--- config.mk ---
export PLATFORM = asap7
export DESIGN_NAME = id_stage_pipe
export DESIGN_NICKNAME = d
export VERILOG_FILES = /design/src/rtl/id_stage_pipe.sv
export SDC_FILE = /design/constraint.sdc
export NUM_CORES = 2
export LEC_CHECK = 0
export BUFFER_PORTS_ARGS = -buffer_cell BUFx3_ASAP7_75t_R
export CELL_PAD_IN_SITES_DETAIL_PLACEMENT = 2
export CELL_PAD_IN_SITES_GLOBAL_PLACEMENT = 2
export CORE_ASPECT_RATIO = 1.2
export CORE_MARGIN = 1
export CORE_UTILIZATION = 30
export CORNER = TC
export CTS_CLUSTER_DIAMETER = 25
export DETAILED_ROUTE_END_ITERATION = 8
export GPL_TIMING_DRIVEN = 0
export HOLD_SLACK_MARGIN = 6.0
export PLACE_DENSITY = 0.63
export SLEW_MARGIN = 25
export SYNTH_ARGS = -nofsm -noshare
export SYNTH_HDL_FRONTEND = slang
export SYNTH_SLANG_ARGS = --single-unit
export TNS_END_PERCENT = 30
--- constraint.sdc ---
# times in ps, capacitances in fF
create_clock -name clk -period 400 [get_ports clk]
set_input_delay 0 -clock clk [delete_from_list [all_inputs] [get_ports clk]]
set_output_delay 0 -clock clk [all_outputs]
set_load 2 [all_outputs]
--- src/rtl/id_stage_pipe.sv ---
// -----------------------------------------------------------------------------
// id_stage_pipe
// Pipelined RV32I decode stage. Decodes the incoming instruction, reads the
// register file, builds the sign-extended immediate and registers everything
// into the ID/EX pipeline register. Valid/ready handshakes are used on both the
// fetch side and the execute side. It also stalls on load-use hazards,
// supports flush, and flags unknown opcodes.
//
// Optional build macro:
//   ID_WB_BYPASS_EN - when defined, a same-cycle write-back to a source register
//                     is forwarded into the captured operand (write-through).
//                     When undefined, the pre-write register value is captured,
//                     and EX forwarding must resolve the case.
//
// Ports:
//   clk, rst            clock (rising edge), asynchronous active-low reset
//   if_valid/if_ready   fetch handshake
//   if_inst, if_pc      instruction word and its PC
//   wb_regwrite/wb_rd/wb_data   register-file write port
//   flush               squash ID/EX entry and the incoming instruction
//   ex_ready/ex_valid   execute-side handshake
//   ex_pc, ex_rs1_data, ex_rs2_data, ex_imm            registered data
//   ex_rs1, ex_rs2, ex_rd, ex_funct3, ex_inst30        registered fields
//   ex_ctrl             [10]branch [9]memread [8]memtoreg [7:6]aluop
//                       [5]memwrite [4]alusrc [3]regwrite [2]aluinputpc
//                       [1]getpcplus4 [0]alu2pc
//   ex_illegal          registered unknown-opcode flag
// -----------------------------------------------------------------------------
module id_stage_pipe #(
    parameter int XLEN       = 32,
    parameter int NUM_REGS   = 32,
    parameter int REG_ADDR_W = 5
) (
    input  logic                  clk,
    input  logic                  rst,
    input  logic                  if_valid,
    output logic                  if_ready,
    input  logic [XLEN-1:0]       if_inst,
    input  logic [XLEN-1:0]       if_pc,
    input  logic                  wb_regwrite,
    input  logic [REG_ADDR_W-1:0] wb_rd,
    input  logic [XLEN-1:0]       wb_data,
    input  logic                  flush,
    input  logic                  ex_ready,
    output logic                  ex_valid,
    output logic [XLEN-1:0]       ex_pc,
    output logic [XLEN-1:0]       ex_rs1_data,
    output logic [XLEN-1:0]       ex_rs2_data,
    output logic [XLEN-1:0]       ex_imm,
    output logic [REG_ADDR_W-1:0] ex_rs1,
    output logic [REG_ADDR_W-1:0] ex_rs2,
    output logic [REG_ADDR_W-1:0] ex_rd,
    output logic [2:0]            ex_funct3,
    output logic                  ex_inst30,
    output logic [10:0]           ex_ctrl,
    output logic                  ex_illegal
);

    localparam int IDX_W = (NUM_REGS > 1) ? $clog2(NUM_REGS) : 1;
    localparam logic [REG_ADDR_W:0] NREGS = (REG_ADDR_W+1)'(NUM_REGS);

    localparam logic [6:0] OP_R      = 7'b0110011;
    localparam logic [6:0] OP_IMM    = 7'b0010011;
    localparam logic [6:0] OP_LOAD   = 7'b0000011;
    localparam logic [6:0] OP_STORE  = 7'b0100011;
    localparam logic [6:0] OP_BRANCH = 7'b1100011;
    localparam logic [6:0] OP_JAL    = 7'b1101111;
    localparam logic [6:0] OP_JALR   = 7'b1100111;
    localparam logic [6:0] OP_AUIPC  = 7'b0010111;
    localparam logic [6:0] OP_LUI    = 7'b0110111;

    localparam logic [10:0] CTRL_R      = 11'h088;
    localparam logic [10:0] CTRL_IMM    = 11'h0D8;
    localparam logic [10:0] CTRL_LOAD   = 11'h318;
    localparam logic [10:0] CTRL_STORE  = 11'h030;
    localparam logic [10:0] CTRL_BRANCH = 11'h440;
    localparam logic [10:0] CTRL_JAL    = 11'h40A;
    localparam logic [10:0] CTRL_JALR   = 11'h01B;
    localparam logic [10:0] CTRL_AUIPC  = 11'h01C;
    localparam logic [10:0] CTRL_LUI    = 11'h018;

    logic [XLEN-1:0] regs [NUM_REGS];

    logic                  wb_hit;
    logic [6:0]            opcode;
    logic [REG_ADDR_W-1:0] rs1_idx;
    logic [REG_ADDR_W-1:0] rs2_idx;
    logic [REG_ADDR_W-1:0] rd_idx;
    logic [10:0]           ctrl;
    logic                  illegal;
    logic                  uses_rs1;
    logic                  uses_rs2;
    logic signed [31:0]    imm32;
    logic [XLEN-1:0]       imm;
    logic [XLEN-1:0]       rs1_data;
    logic [XLEN-1:0]       rs2_data;
    logic                  hazard;
    logic                  advance;

    logic                  vld_p1;
    logic [XLEN-1:0]       pc_p1;
    logic [XLEN-1:0]       rs1_data_p1;
    logic [XLEN-1:0]       rs2_data_p1;
    logic [XLEN-1:0]       imm_p1;
    logic [REG_ADDR_W-1:0] rs1_p1;
    logic [REG_ADDR_W-1:0] rs2_p1;
    logic [REG_ADDR_W-1:0] rd_p1;
    logic [2:0]            funct3_p1;
    logic                  inst30_p1;
    logic [10:0]           ctrl_p1;
    logic                  illegal_p1;

    function automatic logic in_range(input logic [REG_ADDR_W-1:0] a);
        return ({1'b0, a} < NREGS);
    endfunction

    // x0 and non-existent registers (e.g. x16..x31 on RV32E) read as zero.
    function automatic logic [XLEN-1:0] rf_read(input logic [REG_ADDR_W-1:0] a);
        logic [XLEN-1:0] v;
        v = '0;
        if (a != '0 && in_range(a))
            v = regs[a[IDX_W-1:0]];
`ifdef ID_WB_BYPASS_EN
        if (wb_hit && wb_rd == a)
            v = wb_data;
`endif
        return v;
    endfunction

    assign wb_hit = wb_regwrite && (wb_rd != '0) && in_range(wb_rd);

    always_ff @(posedge clk or negedge rst) begin
        if (!rst) begin
            for (int i = 0; i < NUM_REGS; i++)
                regs[i] <= '0;
        end else if (wb_hit) begin
            regs[wb_rd[IDX_W-1:0]] <= wb_data;
        end
    end

    // ---- ID stage (p0): combinational decode of if_inst ----
    always_comb begin
        opcode   = if_inst[6:0];
        rd_idx   = if_inst[11:7];
        rs1_idx  = if_inst[19:15];
        rs2_idx  = if_inst[24:20];
        ctrl     = '0;
        illegal  = 1'b0;
        uses_rs1 = 1'b0;
        uses_rs2 = 1'b0;
        imm32    = '0;
        case (opcode)
            OP_R: begin
                ctrl     = CTRL_R;
                uses_rs1 = 1'b1;
                uses_rs2 = 1'b1;
            end
            OP_IMM: begin
                ctrl     = CTRL_IMM;
                uses_rs1 = 1'b1;
                imm32    = {{20{if_inst[31]}}, if_inst[31:20]};
            end
            OP_LOAD: begin
                ctrl     = CTRL_LOAD;
                uses_rs1 = 1'b1;
                imm32    = {{20{if_inst[31]}}, if_inst[31:20]};
            end
            OP_STORE: begin
                ctrl     = CTRL_STORE;
                uses_rs1 = 1'b1;
                uses_rs2 = 1'b1;
                imm32    = {{20{if_inst[31]}}, if_inst[31:25], if_inst[11:7]};
            end
            OP_BRANCH: begin
                ctrl     = CTRL_BRANCH;
                uses_rs1 = 1'b1;
                uses_rs2 = 1'b1;
                imm32    = {{19{if_inst[31]}}, if_inst[31], if_inst[7],
                            if_inst[30:25], if_inst[11:8], 1'b0};
            end
            OP_JAL: begin
                ctrl  = CTRL_JAL;
                imm32 = {{11{if_inst[31]}}, if_inst[31], if_inst[19:12],
                         if_inst[20], if_inst[30:21], 1'b0};
            end
            OP_JALR: begin
                ctrl     = CTRL_JALR;
                uses_rs1 = 1'b1;
                imm32    = {{20{if_inst[31]}}, if_inst[31:20]};
            end
            OP_AUIPC: begin
                ctrl  = CTRL_AUIPC;
                imm32 = {if_inst[31:12], 12'b0};
            end
            OP_LUI: begin
                ctrl    = CTRL_LUI;
                rs1_idx = '0;    // upper bits of the immediate, not a source
                imm32   = {if_inst[31:12], 12'b0};
            end
            default: illegal = 1'b1;
        endcase
    end

    assign imm      = XLEN'(imm32);
    assign rs1_data = rf_read(rs1_idx);
    assign rs2_data = rf_read(rs2_idx);

    // A load in EX cannot forward in time for its consumer: insert one bubble.
    assign hazard  = vld_p1 && ctrl_p1[9] && (rd_p1 != '0) &&
                     ((uses_rs1 && rs1_idx == rd_p1) ||
                      (uses_rs2 && rs2_idx == rd_p1));
    assign advance = !vld_p1 || ex_ready;
    // During flush the offered instruction is consumed (and dropped).
    assign if_ready = flush || (advance && !hazard);

    // ---- ID/EX boundary (p1) ----
    always_ff @(posedge clk or negedge rst) begin
        if (!rst) begin
            vld_p1      <= 1'b0;
            pc_p1       <= '0;
            rs1_data_p1 <= '0;
            rs2_data_p1 <= '0;
            imm_p1      <= '0;
            rs1_p1      <= '0;
            rs2_p1      <= '0;
            rd_p1       <= '0;
            funct3_p1   <= '0;
            inst30_p1   <= 1'b0;
            ctrl_p1     <= '0;
            illegal_p1  <= 1'b0;
        end else if (flush) begin
            vld_p1 <= 1'b0;
        end else if (advance) begin
            if (hazard || !if_valid) begin
                vld_p1 <= 1'b0;
            end else begin
                vld_p1      <= 1'b1;
                pc_p1       <= if_pc;
                rs1_data_p1 <= rs1_data;
                rs2_data_p1 <= rs2_data;
                imm_p1      <= imm;
                rs1_p1      <= rs1_idx;
                rs2_p1      <= rs2_idx;
                rd_p1       <= rd_idx;
                funct3_p1   <= if_inst[14:12];
                inst30_p1   <= if_inst[30];
                ctrl_p1     <= ctrl;
                illegal_p1  <= illegal;
            end
        end
    end

    assign ex_valid    = vld_p1;
    assign ex_pc       = pc_p1;
    assign ex_rs1_data = rs1_data_p1;
    assign ex_rs2_data = rs2_data_p1;
    assign ex_imm      = imm_p1;
    assign ex_rs1      = rs1_p1;
    assign ex_rs2      = rs2_p1;
    assign ex_rd       = rd_p1;
    assign ex_funct3   = funct3_p1;
    assign ex_inst30   = inst30_p1;
    assign ex_ctrl     = ctrl_p1;
    assign ex_illegal  = illegal_p1;

endmodule

* Yosys cells after proc, flatten, opt, wreduce, memory -nomap -nowiden
Index checks and enable logic that the tools add are counted.
** Storage, ports and cells
- Bits in registers :: 1184
- Logic and storage cells :: 110
** Operators by class
- Magnitude comparators :: 4
- Equality and inequality tests :: 11
- Muxes and demuxes :: 20
- Bitwise operators :: 5
- Reductions and logical operators :: 26
** Operators with widths (count)
- $bwmux W1024 :: 1
- $bmux W32 S5 :: 2
- $mux W32 :: 7
- $demux W32 S5 :: 1
- $pmux W32 S5 :: 1
- $pmux W11 S9 :: 1
- $eq A7 B6 Y1 const B :: 3
- $eq A7 B7 Y1 const B :: 3
- $reduce_bool A5 Y1 :: 4
- $ge A6 B6 Y1 const B :: 3
- $not A5 Y6 :: 3
- $eq A7 B5 Y1 const B :: 2
- $eq A5 B5 Y1 :: 2
- $reduce_or A9 Y1 :: 1
- $logic_and A1 B1 Y1 :: 8
- $eq A7 B2 Y1 const B :: 1
- $lt A6 B1 Y1 const B :: 1
- $mux W1 :: 6
- $reduce_or A3 Y1 :: 2
- $reduce_or A6 Y1 :: 1
- $mux W5 :: 1
- $logic_or A1 B1 Y1 :: 4
- $logic_not A1 Y1 :: 3
- $reduce_and A3 Y1 :: 1
- other kinds (3) :: 4

* Depth between registers and ports, before layout
- Depth after elaboration :: 10
- Depth in mapped cells :: 11
- Mapped depth without buffers :: 7

* Worst setup path after synthesis
Ideal clock, no wire load.
- Path type :: reg-to-reg
- Start point :: register rd_p1[3], in the netlist ex_rd[3]
- End point :: register ctrl_p1[6], in the netlist ex_ctrl[6]
- Library setup time :: 24.2 ps
- Arrival time :: 321.6 ps
- Required time :: 375.8 ps
- Path slack :: 54.3 ps
- Cell stages (with the launch flop) :: 9
- Period minus slack after synthesis :: 345.7 ps
- Cell sequence :: DFFASRHQNx1 AND5x1 OR3x1 OR4x1 OAI21x1 AOI211x1 BUFx2 OA211x2 AOI21x1
** Between the ends
- Longest elaborated chain between the ends :: 7
- Elaborated cells on any way between the ends :: 11
** RTL lines
- start: declaration :: line 107 : logic [REG_ADDR_W-1:0] rd_p1;
- start signal: assignment :: line 244 : rd_p1 <= rd_idx;
- $eq A5 B5 Y1, on equally long branches :: line 210, 211
- $logic_and A1 B1 Y1, on equally long branches :: line 210, 211
- $logic_or A1 B1 Y1 :: line 210 : ((uses_rs1 && rs1_idx == rd_p1) ||
- $logic_and A1 B1 Y1 * :: line 209 : assign hazard = vld_p1 && ctrl_p1[9] && (rd_p1 != '0) &&
- $logic_or A1 B1 Y1 * :: line 234 : if (hazard || !if_valid) begin
- $not A1 Y1 (no line) *
- $reduce_and A3 Y1 (no line) *
- end signal: assignment :: line 247 : ctrl_p1 <= ctrl;
- end: declaration :: line 110 : logic [10:0] ctrl_p1;
Every way passes the cells marked *; elsewhere a longest branch is shown, timed or not.
A chain may end at the register's enable or synchronous reset.

==> reports/qor.yml <==
critical_path:
  worstPathMaxFanout: 81
  r2r-end: "ex_rs2_data[23]"
  r2r_slack_ps: -6
  start_kind: "input port"
  r2r_cells: 10
  regToRegStartpoint: "ex_rd[1]"
  cp.arrival_ps: 542
  cp_data_required_time_ps: 528
  path_class: "in2async"
  endpoint_kind: "async pin"
sta:
  fin_crit_sh_pct: 103.4
  final.setup.worst_slack_ps: -13.67
  finalSetupViolations: 49
  worst_slew_pin_slew_ps: 259.4
  timing.final.crit_period_ps: 413.7
  fmax_mhz: 2417
  rsz0062_at_grt: "true"
  whs_ps: 31.93
  final_max_slew_viol_count: 0
  relSlewSlack_pct: 18.94
  hold_viol_final: 0
  fin_skew_ps: 14.01
finish:
  design_area_mm2: 0.001223
  area_delta_synth_final_pct: 19.31
  drive_gt1_share_pct: 30.91
  fin_nets: 10172
  antennaDiodeCount: 0
synthesis:
  synth_common_cells: "AO21x1, DFFASRHQNx1, NOR2x1"
  synth_seq_cells: 1151
  ys_types: 33
  synthFlopType: "DFFASRHQNx1"
  yosysTopAreaCellShare_pct: 42.56
  ys_seq_area_share_pct: 42.56
  yosysTopAreaCell: "DFFASRHQNx1"
  synth_area_mm2: 0.001025
  synth_area_leaders: "DFFASRHQNx1, AO21x1, NOR2x1, OA211x2, BUFx2"
  synth.most_common_cell: "AO21x1"
  synth_warnings: 1
  syn_area_per_cell_um2: 0.1306
  synthArstFlopShare_pct: 100.0
  syn_inst: 7853
floorplanning:
  io_pins: 268
  die_w_um: 55.37
  rows: 236
  die_h_um: 66.04
  die-area_mm2: 0.003656
  core_mm2: 0.003396
  start_util_pct: 30.19
clocking:
  cts_htree_levels: 3
  insertion_delay_ps: 117
  cts-root-buf: "BUFx16f"
  cts_buffers: 73
  cts_tree: "done"
  path_clk_slew_ps: 20
  clock_sinks: 1151
  clockBufferDepth: 3
global_routing:
  grt_pass1_wl_um: 76310
  track_usage_pct: 19.06
  grt_pass1_vias: 81943
  grt_max_degree: 95
  gr-total-overflow: 0
hold_path:
  hold_depth: 8
  hp-start: "wb_data[13]"
  hp-class: "in2reg"
  hold_end: "regs[973]"
outcome:
  status: "finished, violations left"
  failed_checks: "negative setup slack"
route:
  dr_wl_m3_um: 30450
  viasPerCell: 9.136
  routed.top_layer: "M7"
  wl_m2_um: 19080
  antenna_left: 0
  drt_first_iter_violations: 2711
  vias: 98979
  drc: 0
  wirelength_um: 61080
  wl_m4_um: 6909
  wl_per_cell_um: 5.638
  dr.pass1.iters: 6
pwr:
  p_per_area_mw_per_mm2: 10370
  p_leak_nw: 833.6
  ir_worst_vdd_mv: 5.537
placed_design:
  routabilityCongestion: 0.6949
  placed_area_mm2: 0.001125
  dp_hpwl_um: 45460
  io_buffers: 262
run:
  cap_violations: 0
critical path, stage by stage:
cell and delay [ps]:
BUFx2 13, BUFx2 16, BUFx2 16, BUFx2 16
BUFx2 16, BUFx2 18, BUFx12 21, BUFx2 18
BUFx10 24, BUFx24 32, BUFx24 24, BUFx24 59
BUFx24 59, BUFx24 29
per-layer routing:
metal,track usage (%),up-vias
M1,-,29907
M2,36.53,59412
M3,40.93,8351
M4,6.899,1228
M5,8.338,49
M6,0.1501,32
M7,0.5311,-
per-stage QoR:
stage / TNS (ps) / total power [W] / setup slack [ps] / cells / utilization (%)
6_report: -342.3 / 0.01269 / -13.67 / 10834 / 36.02
5_1_grt: -254.9 / 0.01292 / -11.05 / 10834 / 36.02
4_1_cts: 0 / 0.01254 / 0.6158 / 10815 / 35.83
3_5_place_dp: -8931 / 0.008880 / -136.9 / 9989 / 33.14
3_3_place_gp: -1325070 / 0.008930 / -1349 / 9975 / 32.95
2_1_floorplan: 0 / 0.007757 / 54.26 / 9003 / -
where the power goes:
part	switching [W]	internal, W	leakage, nW
clock network	0.00144	0.00214	63.8
logic	0.00202	0.00207	559
registers	0.000886	0.00413	210
worst max path at each step:
stage | slack [ps] | end | startpoint | cells past startpoint
floorplan | 54 | ex_ctrl[6] | ex_rd[3] | 8
global placement | -1349 | regs[646] | rst | 1
detailed placement | -137 | ex_rs1_data[19] | if_inst[4] | 10
CTS | 0.6 | ex_rs2_data[6] | ex_rd[2] | 8
global route | -11 | ex_inst30 | ex_rd[1] | 11
finish | -14 | regs[901] | rst | 14
cell type report:
| type | count | area [um2] |
|---|---|---|
| Multi-Input combinational cell | 5280 | 503.3 |
| Clock inverter | 31 | 3.091 |
| Timing Repair Buffer | 987 | 85.80 |
| Sequential cell | 1151 | 436.3 |
| Tie cell | 1151 | 50.34 |
| Fill cell | 20107 | 2173 |
| Clock buffer | 103 | 37.49 |
| Buffer | 801 | 59.02 |
| Inverter | 620 | 27.12 |
| Tap cell | 710 | 20.70 |
cells in the final DEF, fill, tap and decap left out, types with 52 or more instances in the layout:
cell         synthesis  routed
AO22x1             158     158
BUFx2              792    1464
NOR2x1            1068    1068
OA21x2             162     162
TIEHIx1              1    1151
DFFASRHQNx1       1151    1151
INVx1              620     620
BUFx3                8     291
BUFx24               0      93
AND3x1              63      57
AO32x1              52      52
AND2x2             436     436
AO21x1            1900    1900
NAND2x1            355     354
OA211x2            551     551
AO221x1             88      88
OR3x1              236     236
timing repair:
item / in CTS / in global routing
gates cloned: 0 / 12
endpoints found under the hold margin: 1472 / 0
setup endpoints to repair: 149 / 488
setup buffers: 5 / 3
hold buffers: 687 / 0
pin swaps: 1 / 1
cells by family (layout without fill, tap and decap cells):
group / count (synthesis) / in the layout / synth area share, %
AO/OA/AOI/OAI: 3012 / 3012 / 29.31
AND/OR/NAND/NOR: 2260 / 2260 / 19.65
buffers and inverters: 1421 / 2542 / 8.359
flip-flops: 1151 / 1151 / 42.56
XOR/XNOR: 8 / 8 / 0.1251
other: 1 / 1151 / 0.004266
state kept, by name, indices dropped and copies added (netlist names), 3 cells and up:
signal,flops
ex_rs2_data,32
ex_rs1,5
ex_rd,5
ex_pc,32
ex_rs1_data,32
regs,992
ex_rs2,5
ex_ctrl,10
ex_funct3,3
ex_imm,32
Power figures use the tool's default switching activity.
